$ cat src/rtl/sym_pack_fifo.sv
// Bit FIFO that buffers a serial stream and issues 1-4 bit symbols over a valid/ready
// handshake, with occupancy status, sticky overflow/underflow flags and per-symbol mode select.
module sym_pack_fifo #(
    parameter int DEPTH     = 16,
    parameter int MAX_BPS   = 4,
    parameter int AFULL_LVL = 12,
    localparam int AW       = $clog2(DEPTH)
) (
    input  logic               CLK,
    input  logic               RESET,
    input  logic [1:0]         SELMod,
    input  logic               wEN,
    input  logic               dIn,
    output logic               bFull,
    output logic               bAfull,
    output logic               bEmpty,
    output logic [AW:0]        count,
    output logic               sym_valid,
    input  logic               sym_ready,
    output logic [MAX_BPS-1:0] sym_data,
    output logic               ovf,
    output logic               udf,
    input  logic               clr_err
);

    logic               r_mem [DEPTH];
    logic [AW:0]        r_wptr;
    logic [AW:0]        r_rptr;
    logic [AW:0]        r_count;
    logic               r_sym_valid;
    logic [MAX_BPS-1:0] r_sym_data;
    logic               r_ovf;
    logic               r_udf;

    logic [2:0]         w_bps;
    logic [AW:0]        w_bps_ext;
    logic               w_full;
    logic               w_wr;
    logic               w_ld;
    logic [MAX_BPS-1:0] w_win;
    logic [MAX_BPS-1:0] w_sym;
    logic [2:0]         w_shift;
    logic [AW:0]        w_count_next;

    assign w_bps     = {1'b0, SELMod} + 3'd1;
    assign w_bps_ext = (AW+1)'(w_bps);
    assign w_full    = (r_count == (AW+1)'(DEPTH));
    assign w_wr      = wEN && !w_full;
    assign w_ld      = (!r_sym_valid || sym_ready) && (r_count >= w_bps_ext);
    assign w_shift   = 3'(MAX_BPS) - w_bps;

    // Gather the next MAX_BPS stored bits, oldest in the MSB; the shift trims to BPS.
    always_comb begin
        w_win = '0;
        for (int k = 0; k < MAX_BPS; k++) begin
            w_win[MAX_BPS-1-k] = r_mem[r_rptr[AW-1:0] + AW'(k)];
        end
        w_sym = w_win >> w_shift;
    end

    // Occupancy after this edge; a load only consumes bits already stored before the edge.
    always_comb begin
        if (w_ld) begin
            w_count_next = r_count + (AW+1)'(w_wr) - w_bps_ext;
        end else begin
            w_count_next = r_count + (AW+1)'(w_wr);
        end
    end

    // Bit storage; contents are don't-care after reset so no reset is applied.
    always_ff @(posedge CLK) begin
        if (w_wr) begin
            r_mem[r_wptr[AW-1:0]] <= dIn;
        end
    end

    // Pointers, occupancy and the symbol output register.
    always_ff @(posedge CLK) begin
        if (!RESET) begin
            r_wptr      <= '0;
            r_rptr      <= '0;
            r_count     <= '0;
            r_sym_valid <= 1'b0;
            r_sym_data  <= '0;
        end else begin
            r_count <= w_count_next;
            if (w_wr) begin
                r_wptr <= r_wptr + (AW+1)'(1);
            end
            if (w_ld) begin
                r_rptr      <= r_rptr + w_bps_ext;
                r_sym_data  <= w_sym;
                r_sym_valid <= 1'b1;
            end else if (sym_ready) begin
                r_sym_valid <= 1'b0;
            end
        end
    end

    // Sticky error flags; a set event in the same cycle overrides clr_err.
    always_ff @(posedge CLK) begin
        if (!RESET) begin
            r_ovf <= 1'b0;
            r_udf <= 1'b0;
        end else begin
            if (wEN && w_full) begin
                r_ovf <= 1'b1;
            end else if (clr_err) begin
                r_ovf <= 1'b0;
            end
            if (sym_ready && !r_sym_valid) begin
                r_udf <= 1'b1;
            end else if (clr_err) begin
                r_udf <= 1'b0;
            end
        end
    end

    assign bFull     = w_full;
    assign bAfull    = (r_count >= (AW+1)'(AFULL_LVL));
    assign bEmpty    = (r_count == '0);
    assign count     = r_count;
    assign sym_valid = r_sym_valid;
    assign sym_data  = r_sym_data;
    assign ovf       = r_ovf;
    assign udf       = r_udf;

endmodule

$ cat config.mk
export PLATFORM = asap7
export DESIGN_NAME = sym_pack_fifo
export DESIGN_NICKNAME = d
export VERILOG_FILES = /design/src/rtl/sym_pack_fifo.sv
export SDC_FILE = /design/constraint.sdc
export NUM_CORES = 1
export LEC_CHECK = 0
export BUFFER_PORTS_ARGS = -buffer_cell BUFx3_ASAP7_75t_R
export CAP_MARGIN = 15
export CORE_UTILIZATION = 55
export CORNER = BC
export CTS_CLUSTER_DIAMETER = 30
export DETAILED_ROUTE_END_ITERATION = 10
export PLACE_DENSITY = 0.76
export SYNTH_ARGS = -nofsm -noshare
export SYNTH_HDL_FRONTEND = slang
export SYNTH_SLANG_ARGS = --single-unit
$ cat constraint.sdc
# times in ps, capacitances in fF
create_clock -name CLK -period 460 [get_ports CLK]
set_clock_uncertainty 15 [all_clocks]
set_input_delay 92 -clock CLK [delete_from_list [all_inputs] [get_ports CLK]]
set_output_delay 92 -clock CLK [all_outputs]
set_load 5 [all_outputs]
After elaboration in Yosys (flattened, before gate mapping)
Memories as Yosys holds them, arrays and structs flattened. A register that Yosys moved wholly into a read port is not among the register bits.
Cells that the tools add are included.
Widths: inputs -> output; s select.
Word-level totals
  latch bits: 0
  memory bits (read-only): 0
  memories: 1
  register bits: 22
  RAM bits: 16
  output and inout bits: 15
  logic and storage cells: 42
Operators by class
  multiplexer cells: 10
  reductions and logical operators: 11
  div/mod/pow operators: 0
  bitwise operators: 0
  shift-type cells: 1
  order comparisons: 2
  $add $sub $neg: 9
  $mul: 0
  equality and inequality tests: 1
Memory list
  r_mem: depth 16, width 1, rd ports 4, clocked after Yosys merged registers in 1, write ports 1, line 26  | logic r_mem [DEPTH];
Operator list (number)
  $add 4x2->4 const B: 2
  $mux 4: 2
  $mux 1: 7
  $reduce_bool 2->1: 3
  $add 5x1->5: 1
  $add 5x1->5 const B: 1
  $add 5x3->5: 1
  $eq 5x5->1 const B: 1
  $ge 5x3->1: 1
  $ge 5x4->1 const B: 1
  $logic_not 5->1: 1
  $mux 5: 1
  $sub 5x3->5: 1
  $add 4x1->4 const B: 1
  $logic_and 1x1->1: 4
  $shr 4x3->4: 1
  $add 2x1->3 const B: 1
  $sub 3x3->3 const A: 1
  $logic_not 1->1: 2
  $logic_or 1x1->1: 1

Longest topological paths before layout
Gate-level depths: netlist (run 1).
  depth in word-level cells: 6
  mapped depth: 9
  mapped depth without buffers: 8

Least setup slack after synthesis (run 1)
Ideal clock, no wire load.
  path type: in2reg
  start: in SELMod[0]
  end: reg with a tool-made name
  required time: 429.7 ps
  arrival: 245.7 ps
  library setup time: 15.3 ps
  slack: 184.0 ps
  cell stages on the path: 7
  cell sequence: BUFx2 XOR2x2 FAx1 INVx1 FAx1 NAND2x1 OA211x2
RTL lines
  from (decl): line 11  | input logic [1:0] SELMod,

Worst setup path after layout (run 1)
  start: reg r_rptr[1]
  end: reg r_sym_data[1], in the netlist sym_data[1]
Between the ends
  longest elaborated chain between the ends: 3
  elaborated cells on any way between the ends: 5
  classes of those cells: add/sub (3); shift (1); memory (1)
RTL lines
  from (decl): line 28  | logic [AW:0] r_rptr;
  from (signal assigned): line 91  | r_rptr <= r_rptr + w_bps_ext;
  $add 4x2->4 or $add 4x1->4 (tied branches): line 56  | w_win[MAX_BPS-1-k] = r_mem[r_rptr[AW-1:0] + AW'(k)];
  $mem_v2 16x1 *
  $shr 4x3->4 *: line 58  | w_sym = w_win >> w_shift;
  to (signal assigned): line 92  | r_sym_data <= w_sym;
  to (decl): line 31  | logic [MAX_BPS-1:0] r_sym_data;
Every way passes the cells marked *; elsewhere a longest branch is shown, timed or not.
A chain may end at the register's enable or synchronous reset.

==> metrics.txt, run 1 <==
# TYPE chip_impl_metric gauge
chip_impl_info{name="run_status",value="completed"} 1
chip_impl_metric{name="nFillCells",unit=""} 426
chip_impl_metric{name="finalSetupViolCount",unit=""} 0
chip_impl_metric{name="fmax",unit="GHz"} 3.37
chip_impl_metric{name="dr_total_vias",unit=""} 3058
chip_impl_info{name="timing.critical_path.to",value="sym_data[1]"} 1
chip_impl_metric{name="core.rowCount",unit=""} 32
chip_impl_metric{name="reg2reg_depth",unit=""} 7
chip_impl_metric{name="synth-async-reset-ratio",unit="%"} 0
chip_impl_metric{name="grt_util_all_layers",unit="%"} 8.65
chip_impl_metric{name="global_route_wire_length_before_repair",unit="um"} 1290
chip_impl_metric{name="postRouteAntennaNets",unit=""} 0
chip_impl_metric{name="globalplace.congestion",unit=""} 0.626
chip_impl_metric{name="worst_hold_stages",unit=""} 2
chip_impl_metric{name="setup_total_negative_slack",unit="ps"} 0
chip_impl_metric{name="avgSynthCellArea",unit="sq um"} 0.118
chip_impl_info{name="critical-path-slowest-cell",value="DFFHQNx1_ASAP7_75t_R"} 1
chip_impl_metric{name="nets",unit=""} 378
chip_impl_metric{name="instance_area_after_placement",unit="sq um"} 44.4
chip_impl_info{name="cp-start-kind",value="register"} 1
chip_impl_metric{name="cts_hold_repair_buffers",unit=""} 0
chip_impl_info{name="mostFrequentLayoutCell",value="NAND2x1_ASAP7_75t_R"} 1
chip_impl_metric{name="area_growth",unit="%"} 6.01
chip_impl_metric{name="post_synth_num_cell_types",unit=""} 39
chip_impl_metric{name="timing.final.max_slew_violations",unit=""} 0
chip_impl_metric{name="hold_viol",unit=""} 0
chip_impl_metric{name="drt_drc_violations_left",unit=""} 0
chip_impl_metric{name="power.leakage",unit="nW"} 28.9
chip_impl_metric{name="cts_max_path_buffers",unit=""} 2
chip_impl_metric{name="crit_fanout",unit=""} 24
chip_impl_info{name="crit_chain",value="BUFx3, OR2x2, XNOR2x1, OR3x1, OA21x2, AO222x2, AO22x1"} 1
chip_impl_metric{name="worst_slack",unit="ps"} 164
chip_impl_metric{name="clock-sinks",unit=""} 40
chip_impl_info{name="cp-startpoint",value="r_rptr[1]"} 1
chip_impl_metric{name="worst_ep_arrival_time",unit="ps"} 322
chip_impl_info{name="worstHoldPathType",value="reg2reg"} 1
chip_impl_metric{name="wl_per_cell",unit="um"} 1.83
chip_impl_metric{name="post-place-ws",unit="ps"} 165
chip_impl_metric{name="h-tree-depth",unit=""} 2
chip_impl_metric{name="period_share",unit="%"} 64.4
chip_impl_metric{name="rrSetupSlack",unit="ps"} 164
chip_impl_metric{name="worst_slew_margin_rel",unit="%"} 55.4
chip_impl_metric{name="die_width",unit="um"} 10.8
chip_impl_metric{name="placement.io_buffers",unit=""} 22
chip_impl_metric{name="drt-total-wl",unit="um"} 791
chip_impl_metric{name="cts_setup_buffers",unit=""} 0
chip_impl_metric{name="clk_pin_slew_worst_paths",unit="ps"} 29
chip_impl_metric{name="fp.coreArea",unit="sq um"} 75.6
chip_impl_info{name="rr_endpoint",value="sym_data[1]"} 1
chip_impl_metric{name="cap_violations",unit=""} 0
chip_impl_metric{name="final_area",unit="sq um"} 45.0
chip_impl_info{name="setup_repair_after_global_routing_missed_its_margin",value="false"} 1
chip_impl_metric{name="final_core_utilization",unit="%"} 59.5
chip_impl_metric{name="final.min_clock_period",unit="ps"} 296
chip_impl_metric{name="num_io_pins",unit=""} 23
chip_impl_metric{name="power.total",unit="mW"} 0.760
chip_impl_info{name="worst-setup-path-type",value="reg2reg"} 1
chip_impl_metric{name="worst_skew_pair.late_latency",unit="ps"} 41
chip_impl_metric{name="ys_ff_latch",unit=""} 40
chip_impl_metric{name="dr.first_iter.drc_count",unit=""} 81
chip_impl_info{name="tritoncts",value="done"} 1
chip_impl_metric{name="drive_gt1_share",unit="%"} 35.9
chip_impl_info{name="most-common-layout-cells",value="43 x NAND2x1_ASAP7_75t_R, 42 x INVx1_ASAP7_75t_R, 40 x DFFHQNx1_ASAP7_75t_R"} 1
chip_impl_metric{name="p_per_area",unit="nW/um^2"} 16900
chip_impl_metric{name="seq_area_frac_synth",unit="%"} 27.5
chip_impl_metric{name="place.detailed.hpwl",unit="um"} 613
chip_impl_metric{name="dieHeight",unit="um"} 10.8
chip_impl_metric{name="detail_route.first_pass.iterations",unit=""} 4
chip_impl_metric{name="avgViaCountPerCell",unit=""} 7.08
chip_impl_metric{name="grt_overflow_total",unit=""} 0
chip_impl_metric{name="floorplan.initialDensity",unit="%"} 56.2
chip_impl_metric{name="die_area",unit="sq um"} 116
chip_impl_metric{name="ys.warnings.count",unit=""} 1
chip_impl_metric{name="timing.critical_path.required",unit="ps"} 486
chip_impl_metric{name="cts_resized",unit=""} 0
chip_impl_metric{name="ir_drop",unit="mV"} 3.38
chip_impl_info{name="cts_root_buffer",value="BUFx2_ASAP7_75t_R"} 1
chip_impl_metric{name="postSynthCellCount",unit=""} 359
chip_impl_metric{name="tightestPinTransition",unit="ps"} 143
chip_impl_metric{name="timing.critical_path.slowest_cell_delay",unit="ps"} 93
chip_impl_info{name="worst_setup_path_end_kind",value="register"} 1
chip_impl_info{name="ys.flop_type",value="DFFHQNx1_ASAP7_75t_R"} 1
chip_impl_metric{name="mappedNetlistArea",unit="sq um"} 42.5
chip_impl_info{name="worstReg2RegStart",value="r_rptr[1]"} 1
chip_impl_metric{name="via_count_of_the_first_global_routing_pass",unit=""} 2776
chip_impl_metric{name="antenna_cells",unit=""} 0
chip_impl_metric{name="pin_count_of_the_biggest_net_entering_global_routing",unit=""} 25
chip_impl_metric{name="synth.net_count",unit=""} 370
chip_impl_metric{name="cts_buf_count",unit=""} 5
per-stage QoR:
step	hold WS, ps	instances
global route	35.6	432
floorplan	32.5	359
detailed placement	31.8	424
CTS	33.0	432
finish	32.7	432
global placement	31.4	424
synthesized netlist by cell type (2+ instances only):
library cell | count | share of area (%)
AOI21x1_ASAP7_75t_R | 8 | 2.2
DFFHQNx1_ASAP7_75t_R | 40 | 27
OAI22x1_ASAP7_75t_R | 2 | 0.69
OA21x2_ASAP7_75t_R | 16 | 3.8
BUFx2_ASAP7_75t_R | 16 | 2.7
NOR2x1_ASAP7_75t_R | 18 | 3.7
BUFx3_ASAP7_75t_R | 3 | 0.62
NAND2x1_ASAP7_75t_R | 43 | 8.9
AO22x1_ASAP7_75t_R | 6 | 1.9
AND3x1_ASAP7_75t_R | 21 | 4.3
OR3x1_ASAP7_75t_R | 10 | 2.1
OA22x2_ASAP7_75t_R | 2 | 0.69
INVx1_ASAP7_75t_R | 42 | 4.3
XNOR2x2_ASAP7_75t_R | 12 | 4.5
OR2x2_ASAP7_75t_R | 8 | 1.6
FAx1_ASAP7_75t_R | 3 | 1.4
AO32x1_ASAP7_75t_R | 3 | 0.82
OR4x1_ASAP7_75t_R | 6 | 1.4
XOR2x2_ASAP7_75t_R | 2 | 0.76
OA33x2_ASAP7_75t_R | 2 | 0.69
OAI21x1_ASAP7_75t_R | 4 | 1.1
AND2x2_ASAP7_75t_R | 23 | 4.7
OA31x2_ASAP7_75t_R | 2 | 1.0
OR5x1_ASAP7_75t_R | 2 | 0.55
BUFx6f_ASAP7_75t_R | 2 | 0.69
AO21x1_ASAP7_75t_R | 22 | 4.5
AND4x1_ASAP7_75t_R | 2 | 0.48
OA211x2_ASAP7_75t_R | 28 | 7.7
worst max-delay path: cells and delay by family (launching register included):
family                    cells  cell delay [ps]
AOI/OAI and AO/OA             3               62
xor gates and xnor gates      1               20
DFF                           1               93
buffers and inverters         1               45
and+or+nand+nor               2               54
how the worst min path moves through the flow:
stage / start / end / slack, ps
finish: sym_data[2] / sym_data[2] / 33
global route: sym_data[2] / sym_data[2] / 36
CTS: sym_data[2] / sym_data[2] / 33
detailed placement: sym_data[2] / sym_data[2] / 32
global placement: sym_data[2] / sym_data[2] / 31
floorplan: r_mem[13] / r_mem[13] / 33
registers in the layout, indices dropped and copies added (netlist names), named ones only:
name and cells:
r_mem 16, count 5, sym_data 4, udf 1
ovf 1, r_rptr 4, r_wptr 4, sym_valid 1
final cells by class:
type                            instances  area, sq um  area share (%)
Clock inverter                          2        0.175           0.389
Multi-Input combinational cell        254         26.9            59.8
Clock buffer                            6        0.481            1.07
Inverter                               43         1.90            4.21
Tap cell                               64         1.87            4.15
Sequential cell                        40         11.7            25.9
Timing Repair Buffer                   23         2.01            4.47
per-layer routing:
| layer | vias up | wire length (um) | track usage, % |
|---|---|---|---|
| M1 | 1242 | - | - |
| M2 | 1655 | 327 | 21.3 |
| M3 | 141 | 379 | 17.1 |
| M4 | 20 | 67 | 1.96 |
| M5 | 0 | 17 | 1.63 |
| M6 | 0 | 0 | 0 |
| M7 | - | 0 | 0 |
logic make-up after synthesis:
family	synth area share, %
fa+ha+maj	1.44
xor+xnor	5.70
flops	27.5
buf+inv	9.13
simple gates	28.4
compound gates	27.8
power by group:
part	internal [mW]	switching (mW)	total (mW)
registers	0.189	0.0557	0.244
clock network	0.0232	0.0484	0.0716
logic	0.231	0.213	0.444
total	0.442	0.317	0.760
Power figures use the tool's default switching activity.
==> run 2, diff against run 1 <==
Clock period 460 ps to 280 ps, I/O delays scaled along.
==> metrics.txt, run 2 (synthesized netlist as in run 1, its figures left out) <==
# TYPE chip_impl_metric gauge
chip_impl_info{name="run_status",value="completed"} 1
chip_impl_metric{name="drt_drc_violations_left",unit=""} 0
chip_impl_metric{name="placement.io_buffers",unit=""} 22
chip_impl_metric{name="m2Wirelength",unit="um"} 328
chip_impl_metric{name="finalSetupViolCount",unit=""} 0
chip_impl_metric{name="period_share",unit="%"} 87.7
chip_impl_info{name="critical-path-slowest-cell",value="DFFHQNx1_ASAP7_75t_R"} 1
chip_impl_metric{name="pin_count_of_the_biggest_net_entering_global_routing",unit=""} 22
chip_impl_metric{name="antenna_cells",unit=""} 0
chip_impl_metric{name="clock-sinks",unit=""} 40
chip_impl_metric{name="timing.critical_path.slowest_cell_delay",unit="ps"} 56
chip_impl_info{name="worst_setup_path_end_kind",value="register"} 1
chip_impl_info{name="crit_chain",value="AND4x1, AO21x1, AOI21x1, OR2x2, FAx1, XNOR2x2, OR3x1, AOI21x1"} 1
chip_impl_metric{name="worst_slew_margin_rel",unit="%"} 78.9
chip_impl_info{name="mostFrequentLayoutCell",value="NAND2x1_ASAP7_75t_R"} 1
chip_impl_info{name="most-common-layout-cells",value="43 x NAND2x1_ASAP7_75t_R, 42 x INVx1_ASAP7_75t_R, 40 x DFFHQNx1_ASAP7_75t_R"} 1
chip_impl_info{name="dr.max_layer_used",value="M5"} 1
chip_impl_metric{name="timing.final.max_slew_violations",unit=""} 0
chip_impl_metric{name="worst_hold_slack",unit="ps"} 23.2
chip_impl_info{name="cts_root_buffer",value="BUFx2_ASAP7_75t_R"} 1
chip_impl_metric{name="drive_gt1_share",unit="%"} 36.9
chip_impl_metric{name="nFillCells",unit=""} 419
chip_impl_metric{name="globalplace.congestion",unit=""} 0.576
chip_impl_metric{name="hold_viol",unit=""} 0
chip_impl_metric{name="postRouteAntennaNets",unit=""} 0
chip_impl_metric{name="m4WireLength",unit="um"} 55
chip_impl_metric{name="worst_skew_pair.late_latency",unit="ps"} 40
chip_impl_metric{name="area_growth",unit="%"} 7.45
chip_impl_metric{name="h-tree-depth",unit=""} 2
chip_impl_metric{name="cts_hold_repair_buffers",unit=""} 0
chip_impl_metric{name="dr_total_vias",unit=""} 3127
chip_impl_metric{name="largest_reg_flops",unit=""} 16
chip_impl_metric{name="crit_fanout",unit=""} 6
chip_impl_metric{name="final_area",unit="sq um"} 45.6
chip_impl_metric{name="seqCellArea",unit="sq um"} 11.7
chip_impl_metric{name="global_route_wire_length_before_repair",unit="um"} 1310
chip_impl_metric{name="instance_area_after_placement",unit="sq um"} 44.9
chip_impl_metric{name="grt_util_all_layers",unit="%"} 8.80
chip_impl_metric{name="cts_setup_buffers",unit=""} 0
chip_impl_metric{name="via_count_of_the_first_global_routing_pass",unit=""} 2813
chip_impl_metric{name="fp.coreArea",unit="sq um"} 75.6
chip_impl_info{name="tritoncts",value="done"} 1
chip_impl_metric{name="multi_input_area",unit="sq um"} 26.9
chip_impl_metric{name="p_per_area",unit="nW/um^2"} 28000
chip_impl_metric{name="cts_resized",unit=""} 0
chip_impl_metric{name="avgViaCountPerCell",unit=""} 7.14
chip_impl_metric{name="floorplan.initialDensity",unit="%"} 56.2
chip_impl_metric{name="nets",unit=""} 384
chip_impl_metric{name="wl_per_cell",unit="um"} 1.84
chip_impl_metric{name="fmax",unit="GHz"} 4.07
chip_impl_metric{name="timing.critical_path.required",unit="ps"} 295
chip_impl_metric{name="dieHeight",unit="um"} 10.8
chip_impl_metric{name="power.leakage",unit="nW"} 29.7
chip_impl_info{name="worstHoldPathType",value="in2reg"} 1
chip_impl_metric{name="routed-wl-m3",unit="um"} 403
chip_impl_metric{name="drt-total-wl",unit="um"} 804
chip_impl_metric{name="num_io_pins",unit=""} 23
chip_impl_metric{name="cap_violations",unit=""} 0
chip_impl_metric{name="worst_ep_arrival_time",unit="ps"} 261
chip_impl_metric{name="clk_pin_slew_worst_paths",unit="ps"} 29
chip_impl_metric{name="cts_max_path_buffers",unit=""} 2
chip_impl_info{name="worst-setup-path-type",value="reg2reg"} 1
chip_impl_metric{name="place.detailed.hpwl",unit="um"} 610
chip_impl_info{name="cp-start-kind",value="register"} 1
chip_impl_metric{name="die_width",unit="um"} 10.8
chip_impl_metric{name="core.rowCount",unit=""} 32
chip_impl_metric{name="detail_route.first_pass.iterations",unit=""} 4
chip_impl_metric{name="grt_overflow_total",unit=""} 0
chip_impl_info{name="setup_repair_after_global_routing_missed_its_margin",value="false"} 1
chip_impl_metric{name="dr.first_iter.drc_count",unit=""} 88
chip_impl_metric{name="setup_total_negative_slack",unit="ps"} 0
chip_impl_metric{name="die_area",unit="sq um"} 116
chip_impl_metric{name="ir_drop",unit="mV"} 5.19
chip_impl_metric{name="cts_buf_count",unit=""} 5
chip_impl_metric{name="tightestPinTransition",unit="ps"} 67.6
chip_impl_info{name="most_used_cell_along_the_critical_path",value="AOI21x1_ASAP7_75t_R"} 1
chip_impl_metric{name="final.min_clock_period",unit="ps"} 246
## run 2: cell types whose count changed in the layout (fill, tap and decap cells not counted)
cell / before / now
BUFx2_ASAP7_75t_R: 5 / 6
INVx5_ASAP7_75t_R: 1 / 0
BUFx12_ASAP7_75t_R: 0 / 1
BUFx4f_ASAP7_75t_R: 1 / 0
BUFx3_ASAP7_75t_R: 23 / 29
## run 2: path summary, 6_finish.rpt
kind	slack, ps	depth (start not counted)	to	startpoint
worst max-delay path	34	8	count[2]	count[3]
worst min-delay path	23	3	udf	sym_ready
worst max register to register	34	8	count[2]	count[3]
worst min register to register	33	2	sym_data[2]	sym_data[2]
## run 2: report_power, final
part	total (mW)	internal [mW]	switching, mW
clock	0.130	0.0550	0.0749
combinational	0.771	0.386	0.385
sequential	0.375	0.310	0.0656
## run 2: per-stage QoR
step / util, % / setup WS, ps / total power [mW] / cells
3_3_place_gp: 59.4 / 35.9 / 1.14 / 430
6_report: 60.4 / 34.5 / 1.28 / 438
5_1_grt: 60.4 / 28.4 / 1.31 / 438
3_5_place_dp: 59.4 / 33.2 / 1.15 / 430
4_1_cts: 60.4 / 36.1 / 1.27 / 438
2_1_floorplan: - / 28.3 / 1.06 / 359
## run 2: layout make-up
type / instances / share of cell area [%]
Sequential cell: 40 / 25.6
Clock buffer: 7 / 1.47
Clock inverter: 1 / 0.160
Multi-Input combinational cell: 254 / 59.0
Inverter: 43 / 4.15
Timing Repair Buffer: 29 / 5.56
Tap cell: 64 / 4.09
## run 2: metal layers
layer  GRT usage (%)  up-vias
M7                 0        -
M6                 0        0
M5              1.78        0
M4              2.07       17
M3              18.1      155
M2              20.6     1702
M1                 -     1253
## run 2: critical path: cells and delay by family (launching register included)
kind                     cells  cell delay, ps
adder cells (fa/ha/maj)      1              17
AND/OR/NAND/NOR              3              76
AO/OA/AOI/OAI                3              40
flip-flops                   1              56
XOR/XNOR                     1              31
